$ cat src/rtl/vm_pkg.sv
// vm_pkg: coin encoding, coin-value lookup and FSM state type for vending_machine_multi.
package vm_pkg;

    localparam logic [1:0] COIN_NONE = 2'b00;
    localparam logic [1:0] COIN_5    = 2'b01;
    localparam logic [1:0] COIN_10   = 2'b10;
    localparam logic [1:0] COIN_25   = 2'b11;
    localparam int         COIN_W    = 5;

    typedef enum logic {IDLE, CHANGE} state_t;

    function automatic logic [COIN_W-1:0] coin_value(input logic [1:0] code);
        return code == COIN_5  ? 5'd5  :
               code == COIN_10 ? 5'd10 :
               code == COIN_25 ? 5'd25 : 5'd0;
    endfunction

endpackage

$ cat src/rtl/vm_inventory.sv
// vm_inventory: per-product stock counters with decrement/reload ports and sold_out flags.
module vm_inventory
    import vm_pkg::*;
#(
    parameter int NUM_PRODUCTS = 4,
    parameter int STOCK_W      = 3,
    parameter int INIT_STOCK   = 3
) (
    input  logic                              clk,
    input  logic                              rst,
    input  logic                              i_dec,
    input  logic [$clog2(NUM_PRODUCTS)-1:0]   i_dec_idx,
    input  logic                              i_reload,
    input  logic [$clog2(NUM_PRODUCTS)-1:0]   i_reload_idx,
    output logic [NUM_PRODUCTS*STOCK_W-1:0]   o_stock,
    output logic [NUM_PRODUCTS-1:0]           o_sold_out
);

    localparam int IDX_W = $clog2(NUM_PRODUCTS);

    genvar i;
    generate
        for (i = 0; i < NUM_PRODUCTS; i++) begin : g_cnt
            logic [STOCK_W-1:0] r_stock;
            always_ff @(posedge clk) begin
                if (rst)
                    r_stock <= STOCK_W'(INIT_STOCK);
                else if (i_reload && i_reload_idx == IDX_W'(i))
                    r_stock <= STOCK_W'(INIT_STOCK);
                else if (i_dec && i_dec_idx == IDX_W'(i) && r_stock != '0)
                    r_stock <= r_stock - 1'b1;
            end
            assign o_stock[i*STOCK_W +: STOCK_W] = r_stock;
            assign o_sold_out[i]                 = r_stock == '0;
        end
    endgenerate

endmodule

$ cat src/rtl/vending_machine_multi.sv
// vending_machine_multi: N-product vending FSM with capped credit and change handshake.
// Optional VM_RESTOCK_EN adds restock/restock_idx ports for per-product reload.
module vending_machine_multi
    import vm_pkg::*;
#(
    parameter int                              NUM_PRODUCTS = 4,
    parameter int                              BAL_W        = 6,
    parameter int                              STOCK_W      = 3,
    parameter int                              INIT_STOCK   = 3,
    parameter int                              MAX_BALANCE  = 60,
    parameter logic [NUM_PRODUCTS*BAL_W-1:0]   PRICE_LIST   = {6'd25, 6'd20, 6'd15, 6'd5}
) (
    input  logic                              clk,
    input  logic                              rst,
`ifdef VM_RESTOCK_EN
    input  logic                              restock,
    input  logic [$clog2(NUM_PRODUCTS)-1:0]   restock_idx,
`endif
    input  logic [1:0]                        coin_input,
    input  logic                              sel_valid,
    input  logic [$clog2(NUM_PRODUCTS)-1:0]   sel_idx,
    input  logic                              cancel,
    input  logic                              change_ack,
    output logic [NUM_PRODUCTS-1:0]           dispense,
    output logic [BAL_W-1:0]                  change_return,
    output logic                              change_valid,
    output logic [BAL_W-1:0]                  balance,
    output logic                              coin_reject,
    output logic                              vend_fail,
    output logic [NUM_PRODUCTS-1:0]           sold_out,
    output logic                              busy
);

    localparam int IDX_W = $clog2(NUM_PRODUCTS);

    state_t                         r_state, w_state;
    logic [BAL_W-1:0]               r_balance, w_balance, r_change, w_change;
    logic [NUM_PRODUCTS-1:0]        r_dispense, w_dispense;
    logic                           r_coin_reject, w_coin_reject, r_vend_fail, w_vend_fail;
    logic [BAL_W-1:0]               w_coin_val, w_room, w_price;
    logic                           w_coin, w_sel_hit, w_dec, w_reload, w_rs_hit;
    logic [STOCK_W-1:0]             w_sel_stock;
    logic [NUM_PRODUCTS*STOCK_W-1:0] w_stock;
    logic [IDX_W-1:0]               w_reload_idx;

    assign w_coin     = coin_input != COIN_NONE;
    assign w_coin_val = BAL_W'(coin_value(coin_input));
    // Headroom compare avoids ever forming balance+coin, which could wrap at BAL_W
    assign w_room     = BAL_W'(MAX_BALANCE) - r_balance;

`ifdef VM_RESTOCK_EN
    assign w_reload_idx = restock_idx;
`else
    assign w_reload_idx = '0;
`endif

    always_comb begin
        w_sel_hit   = 1'b0;
        w_price     = '0;
        w_sel_stock = '0;
        w_rs_hit    = 1'b0;
        for (int i = 0; i < NUM_PRODUCTS; i++) begin
            if (sel_idx == IDX_W'(i)) begin
                w_sel_hit   = 1'b1;
                w_price     = PRICE_LIST[i*BAL_W +: BAL_W];
                w_sel_stock = w_stock[i*STOCK_W +: STOCK_W];
            end
            if (w_reload_idx == IDX_W'(i))
                w_rs_hit = 1'b1;
        end
    end

    always_comb begin
        w_state       = r_state;
        w_balance     = r_balance;
        w_change      = r_change;
        w_dispense    = '0;
        w_coin_reject = 1'b0;
        w_vend_fail   = 1'b0;
        w_dec         = 1'b0;
        w_reload      = 1'b0;
        if (r_state == CHANGE) begin
            w_coin_reject = w_coin;
            if (change_ack) begin
                w_state  = IDLE;
                w_change = '0;
            end
        end else if (cancel) begin
            w_coin_reject = w_coin;
            if (r_balance != '0) begin
                w_change  = r_balance;
                w_balance = '0;
                w_state   = CHANGE;
            end
        end else if (sel_valid) begin
            w_coin_reject = w_coin;
            if (!w_sel_hit || w_sel_stock == '0 || r_balance < w_price)
                w_vend_fail = 1'b1;
            else begin
                w_dispense = NUM_PRODUCTS'(1) << sel_idx;
                w_dec      = 1'b1;
                w_change   = r_balance - w_price;
                w_balance  = '0;
                w_state    = r_balance != w_price ? CHANGE : IDLE;
            end
        end else if (w_coin) begin
            if (w_coin_val <= w_room)
                w_balance = r_balance + w_coin_val;
            else
                w_coin_reject = 1'b1;
        end
`ifdef VM_RESTOCK_EN
        else
            w_reload = restock && w_rs_hit;
`endif
    end

    always_ff @(posedge clk) begin
        if (rst) begin
            r_state       <= IDLE;
            r_balance     <= '0;
            r_change      <= '0;
            r_dispense    <= '0;
            r_coin_reject <= 1'b0;
            r_vend_fail   <= 1'b0;
        end else begin
            r_state       <= w_state;
            r_balance     <= w_balance;
            r_change      <= w_change;
            r_dispense    <= w_dispense;
            r_coin_reject <= w_coin_reject;
            r_vend_fail   <= w_vend_fail;
        end
    end

    vm_inventory #(
        .NUM_PRODUCTS (NUM_PRODUCTS),
        .STOCK_W      (STOCK_W),
        .INIT_STOCK   (INIT_STOCK)
    ) u_inv (
        .clk          (clk),
        .rst          (rst),
        .i_dec        (w_dec),
        .i_dec_idx    (sel_idx),
        .i_reload     (w_reload),
        .i_reload_idx (w_reload_idx),
        .o_stock      (w_stock),
        .o_sold_out   (sold_out)
    );

    assign dispense      = r_dispense;
    assign change_return = r_change;
    assign change_valid  = r_state == CHANGE;
    assign busy          = r_state == CHANGE;
    assign balance       = r_balance;
    assign coin_reject   = r_coin_reject;
    assign vend_fail     = r_vend_fail;

endmodule
$ cat config.mk
export PLATFORM = asap7
export DESIGN_NAME = vending_machine_multi
export DESIGN_NICKNAME = d
export VERILOG_FILES = /design/src/rtl/vm_pkg.sv /design/src/rtl/vm_inventory.sv /design/src/rtl/vending_machine_multi.sv
export SDC_FILE = /design/constraint.sdc
export NUM_CORES = 1
export LEC_CHECK = 0
export ABC_AREA = 1
export BUFFER_PORTS_ARGS = -buffer_cell BUFx4_ASAP7_75t_R
export CAP_MARGIN = 20
export CORE_MARGIN = 1
export CORE_UTILIZATION = 55
export CORNER = BC
export CTS_CLUSTER_DIAMETER = 15
export CTS_CLUSTER_SIZE = 28
export DETAILED_ROUTE_END_ITERATION = 10
export PLACE_DENSITY = 0.81
export SLEW_MARGIN = 20
export SYNTH_ARGS = -nofsm -noshare
export SYNTH_HDL_FRONTEND = slang
export SYNTH_SLANG_ARGS = --single-unit
export TNS_END_PERCENT = 10
$ cat constraint.sdc
# times in ps, capacitances in fF
create_clock -name clk -period 262 [get_ports clk]
set_input_delay 26.2 -clock clk [delete_from_list [all_inputs] [get_ports clk]]
set_output_delay 26.2 -clock clk [all_outputs]
set_load 2 [all_outputs]
* Yosys cells after proc, flatten, opt, wreduce, memory -nomap -nowiden
Cells that the tools add are included.
** Storage, ports and cells
- Memory bits (read-only) :: 0
- Memory bits (writable) :: 0
- Flip-flop bits (word level) :: 31
- Logic and storage cells :: 108
- Memories kept :: 0
- Input port bits :: 9
- Output and inout port bits :: 24
- Bits in latches :: 0
** Operators by class
- Reductions and logical operators :: 30
- Add/subtract/negate cells :: 7
- Divide/modulo/power cells :: 0
- Equal/unequal tests :: 12
- $lt $le $gt $ge :: 2
- Multiplexer cells :: 44
- Shift-type cells :: 1
- Bitwise gates (word level) :: 2
- Multiply operators :: 0
** Operators by type and width (count)
- 2-to-1 mux 6 bit :: 15
- 2-to-1 mux 1 bit :: 21
- nonzero test 3 bit :: 7
- zero test 3 bit :: 5
- 2-to-1 mux 3 bit :: 5
- 2-to-1 mux 5 bit :: 3
- subtractor 3 x 1 -> 3 bit, second input constant :: 4
- == test 2 bit, second input constant :: 4
- logical AND 1 bit :: 8
- adder 6 x 5 -> 6 bit :: 1
- <= comparator 5 x 6 -> 1 bit :: 1
- < comparator 6 bit :: 1
- != test 3 bit, second input constant :: 2
- != test 6 bit :: 1
- nonzero test 6 bit :: 1
- subtractor 6 bit :: 1
- subtractor 6 bit, first input constant :: 1
- AND reduction 5 bit :: 1
- OR reduction 5 bit :: 1
- == test 2 x 1 -> 1 bit, second input constant :: 2
- AND reduction 4 bit :: 1
- OR reduction 4 bit :: 1
- left shift 1 x 2 -> 4 bit, first input constant :: 1
- != test 3 x 1 -> 1 bit, second input constant :: 1
- 7 further kinds :: 9

* Longest topological paths before layout
Gate-level depths: netlist (run 1).
- Depth in word-level cells :: 14
- Depth in mapped cells :: 13
- Mapped depth without buffers :: 12

* Cells and area by module
From an unflattened synthesis (run 1), not the netlist that was laid out.
** Second synthesis, totals
- Cells, all modules :: 345
- Area, all modules :: 41.640 um^2
** By module, submodules not included
- vending_machine_multi :: area each 30.326 um^2, cells each 257, instances 1, seq. area each 5.540 um^2
- vm_inventory :: area each 11.314 um^2, cells each 88, instances 1, seq. area each 3.499 um^2

* Worst setup path after synthesis (run 1)
OpenSTA, ideal clock, no wires.
- Path kind :: register -> register
- Start point :: register r_balance[0] (netlist: balance[0])
- End point :: register u_inv.g_cnt[0].r_stock[0]
- Path buffers :: 2
- Setup slack :: 20.1 ps
- Stages on the path, launching flop included :: 12
- Required time :: 248.1 ps
- Data arrival time :: 228.0 ps
- Period minus slack after synthesis :: 241.9 ps
- Setup time :: 13.9 ps
- Cell sequence :: DFFHQNx1 -> BUFx6f -> INVx1 -> NOR2x1 -> FAx1 -> NAND2x1 -> OAI21x1 -> AND4x1 -> BUFx6f -> AND3x1 -> NOR2x1 -> OAI21x1
** On the way
- Word-level cells in the longest chain between the ends :: 8
** RTL lines
- from (decl) :: line vending_machine_multi.sv:37 : logic [BAL_W-1:0] r_balance, w_balance, r_change, w_change;
- from (signal assigned) :: line vending_machine_multi.sv:128 : r_balance <= w_balance;
- < comparator 6 bit :: line vending_machine_multi.sv:97 : if (!w_sel_hit || w_sel_stock == '0 || r_balance < w_price)
- logical OR 1 bit :: line vending_machine_multi.sv:97
- 2-to-1 mux 1 bit :: line vending_machine_multi.sv:97
- 2-to-1 mux 1 bit :: line vending_machine_multi.sv:95 : end else if (sel_valid) begin
- 2-to-1 mux 1 bit :: line vending_machine_multi.sv:88 : end else if (cancel) begin
- 2-to-1 mux 1 bit :: line vending_machine_multi.sv:82 : if (r_state == CHANGE) begin
- logical AND 1 bit (2 in a row) :: line vm_inventory.sv:30 : else if (i_dec && i_dec_idx == IDX_W'(i) && r_stock != '0)
- to (signal assigned) :: line vm_inventory.sv:27 : r_stock <= STOCK_W'(INIT_STOCK);
- to (signal assigned) :: line vm_inventory.sv:29 : r_stock <= STOCK_W'(INIT_STOCK);
- to (signal assigned) :: line vm_inventory.sv:31 : r_stock <= r_stock - 1'b1;
- to (decl) :: line vm_inventory.sv:24 : logic [STOCK_W-1:0] r_stock;
No other way between the ends.
A chain may end at the register's enable or synchronous reset.

* Final worst setup path (run 1)
- Start point :: register r_balance[2] (netlist: balance[2])
- End point :: register u_inv.g_cnt[0].r_stock[0]
The elaborated chain is that of the path after synthesis.

==> results of run 1 <==
worst max-delay path, stage by stage (launching register included):
cell	delay, ps
DFFHQNx1	61
INVx3	18
XOR2x1	24
NOR2x2	12
NAND2x1	8
OAI21x1	15
AND4x1	25
BUFx3	24
AND3x1	28
NOR2x1	11
OAI21x1	7
cell families (layout without fill, tap and decap cells):
logic type | Yosys count | after routing | synth area share (%)
AO/OA/AOI/OAI | 78 | 78 | 22.5
adder cells (fa/ha/maj) | 5 | 5 | 2.52
XOR/XNOR | 12 | 12 | 5.15
flip-flops | 31 | 31 | 24.0
buffers and inverters | 72 | 108 | 11.7
AND/OR/NAND/NOR | 119 | 119 | 34.1
synth_stat cells:
library cell / number / share of area [%]
AOI21x1: 23 / 7.1
INVx3: 5 / 0.97
NAND2x1: 27 / 6.3
OAI21x1: 21 / 6.5
OA211x2: 2 / 0.62
XOR2x2: 8 / 3.4
DFFHQNx1: 31 / 24
XOR2x1: 1 / 0.46
AOI211x1: 1 / 0.46
NAND2x2: 8 / 3.1
INVx1: 45 / 5.2
INVx2: 7 / 1.1
OA21x2: 15 / 4.1
AND2x2: 12 / 2.8
NOR2x2: 5 / 1.9
BUFx6f: 5 / 1.9
AND4x2: 2 / 0.62
AND2x4: 3 / 1.2
NOR2x1: 31 / 7.2
BUFx4f: 3 / 0.93
BUFx2: 4 / 0.77
AO21x1: 16 / 3.7
NAND3x1: 15 / 6.4
OR4x1: 1 / 0.27
AND3x1: 6 / 1.4
MAJx2: 1 / 0.35
NOR3x1: 4 / 1.7
FAx1: 4 / 2.2
OR2x2: 3 / 0.70
AND4x1: 2 / 0.54
XNOR2x2: 3 / 1.3
INVx6: 1 / 0.31
BUFx3: 2 / 0.46
final cells by class:
class	count	area, sq um	area share (%)
clock buffer	7	0.714	1.67
tap	60	1.75	4.09
clock inverter	1	0.0729	0.170
inverter	58	2.86	6.68
multi-input combinational	214	24.2	56.5
sequential	31	9.05	21.2
timing repair buffer	42	4.14	9.68
registers in the layout, indices dropped and copies added, names as in the netlist:
register,flops
u_inv.g_cnt.r_stock,12
balance,6
change_return,6
dispense,4
busy,1
coin_reject,1
vend_fail,1
power breakdown:
part | switching, W | internal [W]
Combinational | 0.0000689 | 0.0000475
Clock | 0.0000644 | 0.0000625
Sequential | 0.00000369 | 0.000183
Total | 0.000137 | 0.000293
how the worst max path moves through the flow:
stage | from | endpoint | slack [ps] | depth (start not counted)
5_1_grt | balance[2]$_SDFFE_PP0P_ | u_inv.g_cnt[0].r_stock[0]$_SDFFE_PP1P_ | 6 | 10
4_1_cts | balance[1]$_SDFFE_PP0P_ | balance[5]$_SDFFE_PP0P_ | 12 | 11
6_report | balance[2]$_SDFFE_PP0P_ | u_inv.g_cnt[0].r_stock[0]$_SDFFE_PP1P_ | 14 | 10
2_1_floorplan | balance[0]$_SDFFE_PP0P_ | u_inv.g_cnt[0].r_stock[0]$_SDFFE_PP1P_ | 20 | 11
3_3_place_gp | balance[1]$_SDFFE_PP0P_ | balance[2]$_SDFFE_PP0P_ | 17 | 11
3_5_place_dp | sel_idx[1] | u_inv.g_cnt[0].r_stock[0]$_SDFFE_PP1P_ | 13 | 12
per-stage QoR:
stage / hold slack (ps) / util [%]
final: 6.58 / 64.3
after global routing: 4.97 / 64.3
after CTS: 5.98 / 64.3
after detailed placement: 43.0 / 63.1
after global placement: 42.5 / 63.1
after floorplan: 27.0 / -
layer usage:
layer | routed length, um | vias up | share of wire, % | track usage (%)
M1 | - | 1056 | - | -
M2 | 228 | 1364 | 38 | 15.6
M3 | 320 | 90 | 53 | 15.9
M4 | 32 | 26 | 5.3 | 1.65
M5 | 24 | 0 | 4.0 | 2.76
M6 | 0 | 0 | 0 | 0
M7 | 0 | - | 0 | 0
what timing repair did:
item,4_1_cts,5_1_grt
hold buffers,0,0
setup endpoints to repair,0,1
resized for setup,0,1
==> results.toml, run 1 <==
[clock_network]
post-cts-setup-buffers = 0
cts_sinks = 31
clockBufferDepth = 2
clock_latency_ps = 38
cts_root_buf = "BUFx2"
clkTransAtPathRegs_ps = 23
cts_made_buffers = 5
cts_tree = "built"
h-tree-depth = 2

[drt]
wl_per_cell_um = 1.46
vias = 2536
via_per_inst = 6.14
drc = 0
drt-total-wl_um = 605
drt_first_pass_iters = 3
drt_iter0_drc = 36
antenna_left = 0

[layout]
final_cell_mix = "INVx1 (45), BUFx4 (32), NOR2x1 (31)"
layout_commonest_cell = "INVx1"
num_antenna_cells = 0
fin_nets = 365
fin_area_sq_um = 42.8
instances_no_fill = 413
area_growth_pct = 13.7
fillers = 383
layout-drive-gt1-share_pct = 35.7

[sta]
setup_viol = 0
slew_headroom_pct = 74.9
rsz0062_at_grt = "false"
tns_ps = 0
finalHoldViolCount = 0
worst_pin_slew_ps = 80.2
fin_crit_sh_pct = 94.6
skew_ps = 3.65
fin_ws_ps = 14.1
drv_slew = 0
fmax_ghz = 4.03
period_needed_ps = 248

[critical_path]
worstReg2RegEnd = "u_inv.g_cnt[0].r_stock[0]$_SDFFE_PP1P_"
cp_max_fo = 9
worstSetupPathType = "reg2reg"
cp.required_ps = 289
worstRegToRegCells = 10
start_kind = "flip-flop"
worstSetupEndpointType = "flip-flop"
reg2reg_from = "balance[2]$_SDFFE_PP0P_"
ff2ff_setup_slack_ps = 14
arrival_ps = 275

[synthesis]
ys_seq_area_share_pct = 24.0
syn_nets = 330
synth_cell_types = 33
yosysWarnings = 1
synthCells = 317
syn_avg_cell_area_sq_um = 0.119
syn-cell-area_sq_um = 37.6
synth_seq_cells = 31

[global_route]
grt_pass1_vias = 2499
grt.overflow.total = 0
grt_pass1_wl_um = 1070
grt_util_all_layers_pct = 7.44
grt_max_degree = 19

[hold_path]
whs_path_depth = 2
hold_path.class = "in2reg"
hp-start = "sel_valid"
hold_end = "vend_fail$_SDFF_PP0_"

[outcome]
status = "finished clean"

[place]
hpwl_um = 509
pre_cts_slack_ps = 13.5
gp_congestion = 0.525
dpl-instance-area_sq_um = 42.0
dp.cells = 405
io_buffers = 32

[floorplan]
die_h_um = 10.3
core_sq_um = 66.5
io_pins = 33
die-width_um = 10.3
fp-row-count = 30
die_area_sq_um = 105
start_util_pct = 56.6

[power]
leakage_nw = 28.7
power.total_w = 0.000430
vdd_ir_drop_max_mv = 2.28
p_per_area_nw_per_um2 = 10100

[run]
drv_cap = 0
(Power assumes the default switching activity.)
==> run 2, diff against run 1 <==
- ABC_AREA: 1 -> default
- CORE_ASPECT_RATIO: default -> 0.6
- PLACE_DENSITY: 0.81 -> 0.82
==> results.toml, run 2 <==
[synthesis]
ys_seq_area_share_pct = 27.2
syn_nets = 292
synth_area_leaders = "DFFHQNx1 (27%), XNOR2x2 (8.2%), NAND2x1 (5.8%)"
synth_top_area_share_pct = 27.2
synthCells = 279
synth_seq_cells = 31
synth_commonest_cells = "INVx1 (42), DFFHQNx1 (31), NAND2x1 (22)"
synth_flop_cell = "DFFHQNx1"
synth_cell_types = 35
synth.most_common_cell = "INVx1"
async_reset_ff_share_pct = 0
yosysWarnings = 1
syn-cell-area_sq_um = 33.2
synth_area_leader_cell = "DFFHQNx1"
syn_avg_cell_area_sq_um = 0.119

[layout]
instances_no_fill = 383
final_cell_mix = "INVx1 (39), BUFx3 (37), BUFx4 (32)"
layout_commonest_cell = "INVx1"
largest_reg_flops = 12
num_antenna_cells = 0
fin_area_sq_um = 40.7
fillers = 321
register_area_sq_um = 9.05
area_growth_pct = 22.3
regMostFlops = "u_inv.g_cnt.r_stock"
multi_input_area_sq_um = 20.5
utilization_pct = 68.5
fin_nets = 351
layout-drive-gt1-share_pct = 45.1

[floorplan]
core_sq_um = 59.3
start_util_pct = 56.0
die-width_um = 12.0
die_h_um = 8.02
io_pins = 33
fp-row-count = 22
die_area_sq_um = 96.6

[clock_network]
cts_made_buffers = 5
clkTransAtPathRegs_ps = 23
clockBufferDepth = 2
cts_sinks = 31
h-tree-depth = 2
cts_root_buf = "BUFx2"
clock_latency_ps = 38
hold_buffers = 0
cts_tree = "built"

[critical_path]
worstSetupEndpointType = "flip-flop"
start_kind = "flip-flop"
arrival_ps = 287
worstSetupPathType = "reg2reg"
cp_max_fo = 8
cp.required_ps = 290

[outcome]
status = "finished clean"

[global_route]
grt_util_all_layers_pct = 8.83
grt.overflow.total = 0
grt_pass1_vias = 2436
grt_max_degree = 15
grt_pass1_wl_um = 1120

[drt]
drc = 0
drt_iter0_drc = 92
vias = 2615
drt-total-wl_um = 682
drt_first_pass_iters = 3
via_per_inst = 6.83
antenna_left = 0
wl_per_cell_um = 1.78

[sta]
fin_crit_sh_pct = 99.0
slew_headroom_pct = 81.9
skew_ps = 3.47
rsz0062_at_grt = "true"
worst_pin_slew_ps = 57.9
fin_ws_ps = 2.68
fmax_ghz = 3.86
period_needed_ps = 259
whs_ps = 8.98
drv_slew = 0
finalHoldViolCount = 0
setup_viol = 0

[place]
dpl-instance-area_sq_um = 39.6
gp_congestion = 0.556
dp.cells = 372
io_buffers = 32
pre_cts_slack_ps = -14.9
hpwl_um = 549

[hold_path]
hold_path.class = "in2reg"

[run]
drv_cap = 0

[power]
p_per_area_nw_per_um2 = 10100
vdd_ir_drop_max_mv = 4.41
leakage_nw = 29.7
[run 2: cell types whose count changed in the layout (fill, tap and decap cells not counted), moves of 7 or more]
cell / delta
NAND2x1: -7
XNOR2x2: +14
AND3x1: +8
NOR2x1: -23
AOI21x1: -15
OAI21x1: -15
OR4x1: +8
XOR2x2: -7
OR3x1: +20
BUFx3: +27
NAND3x1: -15
[run 2: per-stage QoR]
step / power (W) / setup TNS, ps
final: 0.000412 / 0
after global routing: 0.000421 / -8.15
after CTS: 0.000410 / 0
after detailed placement: 0.000292 / -142
after global placement: 0.000292 / -50.4
after floorplan: 0.000269 / -95.7
[run 2: cell families after synthesis]
logic type                 Yosys count  share of synthesized area (%)
and+or+nand+nor                    102                           28.6
AOI/OAI and AO/OA                   57                           20.8
adders and majority gates            5                           2.85
DFF                                 31                           27.2
xor gates and xnor gates            18                           8.68
buffers and inverters               66                           11.9
[run 2: final timing paths]
| check | end | slack, ps | startpoint | cells past startpoint |
|---|---|---|---|---|
| setup / recovery | u_inv.g_cnt[2].r_stock[0]$_SDFFE_PP1P_ | 3 | balance[0]$_SDFFE_PP0P_ | 10 |
| hold / removal | balance[3]$_SDFFE_PP0P_ | 9 | rst | 2 |
| setup reg to reg | u_inv.g_cnt[2].r_stock[0]$_SDFFE_PP1P_ | 3 | balance[0]$_SDFFE_PP0P_ | 10 |
| hold reg to reg | change_return[1]$_SDFFE_PP0P_ | 46 | change_return[1]$_SDFFE_PP0P_ | 2 |
[run 2: routing by layer]
layer  track usage [%]  wire length (um)  share of wire [%]  vias up
M3                15.0               287                 42      187
M5                1.90                12                1.8        0
M7                   0                 0                  0        -
M2                22.9               295                 43     1364
M6                   0                 0                  0        0
M1                   -                 -                  -     1042
M4                3.45                87                 13       22
[run 2: worst max-delay path, stage by stage (launching register included)]
cell	delay (ps)
DFFHQNx2	52
AND2x4	19
FAx1	18
INVx1	12
AO21x1	19
AO21x1	18
AO32x1	26
BUFx3	21
OR3x2	31
XNOR2x2	21
NAND2x1	8
[run 2: cell type report]
cell class,count,area share (%)
Clock buffer,8,1.83
Timing Repair Buffer,72,17.1
Tap cell,44,3.16
Inverter,46,5.38
Sequential cell,31,22.3
Multi-Input combinational cell,182,50.3
[run 2: repair_timing]
item / 4_1_cts / 5_1_grt
gates resized for setup: 1 / 4
gates cloned: 0 / 0
setup buffers: 1 / 2
pin swaps: 0 / 7
setup endpoints to repair: 3 / 14
[run 2: where the power goes]
group	switching (W)	total, W	internal [W]
combinational	0.0000509	0.000102	0.0000513
clock	0.0000631	0.000124	0.0000609
sequential	0.00000336	0.000185	0.000182
total	0.000117	0.000412	0.000294
==> run 3, diff against run 2 <==
- BUFFER_PORTS_ARGS: -buffer_cell BUFx4_ASAP7_75t_R -> default
- DONT_BUFFER_PORTS: default -> 1
- PLACE_DENSITY: 0.82 -> 0.77
==> results.toml, run 3 (synthesized netlist as in run 2, its figures left out) <==
[sta]
fmax_ghz = 3.92
slew_headroom_pct = 61.9
worst_pin_slew_ps = 122
tns_ps = 0
skew_ps = 2.78
rsz0062_at_grt = "false"
fin_crit_sh_pct = 97.5
setup_viol = 0
period_needed_ps = 255
finalHoldViolCount = 0
drv_slew = 0

[floorplan]
fp-row-count = 22
start_util_pct = 56.0
die-width_um = 12.0
die_h_um = 8.02
core_sq_um = 59.3
die_area_sq_um = 96.6
io_pins = 33

[layout]
largest_reg_flops = 12
layout-drive-gt1-share_pct = 37.1
fin_nets = 311
instances_no_fill = 343
final_cell_mix = "INVx1 (39), DFFHQNx1 (30), BUFx3 (24)"
fin_area_sq_um = 36.5
layout_commonest_cell = "INVx1"
regMostFlops = "u_inv.g_cnt.r_stock"
num_antenna_cells = 0
area_growth_pct = 9.87

[critical_path]
cp_max_fo = 7
start_kind = "flip-flop"
worstSetupPathType = "reg2reg"
crit_top_cell = "AO21x1"
cp.required_ps = 288
reg2reg_from = "balance[1]$_SDFFE_PP0P_"
crit_path_top_delay_cell = "DFFHQNx2"
path_cells = "FAx1 -> INVx1 -> AO21x1 -> AO21x1 -> AO32x1 -> BUFx3 -> OR3x1 -> XNOR2x2 -> NAND2x1"
worstRegToRegCells = 9
arrival_ps = 281
worstReg2RegEnd = "u_inv.g_cnt[2].r_stock[0]$_SDFFE_PP1P_"
crit_path_max_incr_delay_ps = 56
worstSetupEndpointType = "flip-flop"
ff2ff_setup_slack_ps = 7

[clock_network]
cts_made_buffers = 5
post-cts-setup-buffers = 0
clockBufferDepth = 2
clock_latency_ps = 37
cts_root_buf = "BUFx2"
h-tree-depth = 2
cts_tree = "built"
cts_sinks = 31
clkTransAtPathRegs_ps = 22

[place]
gp_congestion = 0.559
io_buffers = 0
dp.cells = 330
dpl-instance-area_sq_um = 35.4
hpwl_um = 532

[drt]
wl_per_cell_um = 1.98
drc = 0
antenna_left = 0
drt_first_pass_iters = 4
vias = 2525
via_per_inst = 7.36
drt-total-wl_um = 678
drt_iter0_drc = 78

[power]
combPwrFrac_pct = 21.6
p_per_area_nw_per_um2 = 10300
power_frac_clock_pct = 29.1
leakage_nw = 25.4
p_seq_share_pct = 49.3
internal_power_w = 0.000269
p_sw_w = 0.000106
swShare_pct = 28.3
vdd_ir_drop_max_mv = 4.80

[hold_path]
hp-start = "sel_valid"
whs_path_depth = 2
hold_end = "vend_fail$_SDFF_PP0_"
hold_path.class = "in2reg"

[global_route]
grt_pass1_wl_um = 1110
grt.overflow.total = 0
grt_pass1_vias = 2255
grt_util_all_layers_pct = 8.78
grt_max_degree = 22

[run]
drv_cap = 0

[outcome]
status = "finished clean"
-- run 3: cell count changes in the layout (fill, tap and decap cells not counted), sizes merged --
cell	before	now
BUF	80	40
-- run 3: layout make-up --
class | count | area (sq um)
clock buffers | 8 | 0.671
multi-input cells | 182 | 20.4
repair buffers | 32 | 2.90
well taps | 44 | 1.28
flip-flops and latches | 31 | 9.05
inverters | 46 | 2.19
fillers | 315 | 22.8
-- run 3: worst max-delay path, delay by kind of cell, from the launching register on --
kind	cells	cell delay [ps]
AOI/OAI and AO/OA	3	66
xor gates and xnor gates	1	23
adders and majority gates	1	23
buffers and inverters	2	34
DFF	1	56
and+or+nand+nor	2	41
-- run 3: power by group through the flow --
| stage | clock network, W | logic, W | registers [W] |
|---|---|---|---|
| 5_1_grt | 0.000116 | 0.0000840 | 0.000185 |
| 3_5_place_dp | 0 | 0.0000765 | 0.000193 |
| 3_3_place_gp | 0 | 0.0000761 | 0.000193 |
| 2_1_floorplan | 0 | 0.0000768 | 0.000192 |
| 4_1_cts | 0.000110 | 0.0000799 | 0.000185 |
| 6_report | 0.000109 | 0.0000811 | 0.000185 |
-- run 3: routing by layer --
layer	vias up	GRT usage, %	routed length, um
M4	27	4.59	115
M5	0	2.07	23
M2	1317	22.7	274
M7	-	0	0
M6	0	0	0
M1	962	-	-
M3	219	13.9	265
-- run 3: per-stage QoR --
step / power (W) / setup slack (ps) / util (%) / hold WS [ps]
2_1_floorplan: 0.000269 / -15.4 / - / 22.0
4_1_cts: 0.000375 / 4.79 / 61.4 / 0.281
6_report: 0.000376 / 6.64 / 61.5 / 4.20
3_3_place_gp: 0.000269 / 6.03 / 59.7 / 22.4
3_5_place_dp: 0.000269 / -0.523 / 59.7 / 22.4
5_1_grt: 0.000385 / 0.123 / 61.5 / 2.22
-- run 3: worst max-delay path by stage --
stage                       startpoint                                endpoint  slack, ps  cells after the start
3_5_place_dp   balance[1]$_SDFFE_PP0P_                 balance[0]$_SDFFE_PP0P_       -0.5                      8
5_1_grt        balance[0]$_SDFFE_PP0P_                 balance[5]$_SDFFE_PP0P_        0.1                     13
2_1_floorplan               sel_idx[0]                 balance[0]$_SDFFE_PP0P_        -15                     14
4_1_cts        balance[0]$_SDFFE_PP0P_                 balance[5]$_SDFFE_PP0P_          5                     13
6_report       balance[1]$_SDFFE_PP0P_  u_inv.g_cnt[2].r_stock[0]$_SDFFE_PP1P_          7                      9
3_3_place_gp   balance[0]$_SDFFE_PP0P_                 balance[5]$_SDFFE_PP0P_          6                     13
-- run 3: timing repair --
item	CTS	global route
resized for setup	0	3
endpoints found under the setup margin	0	7
hold buffers	4	1
endpoints found under the hold margin	13	1
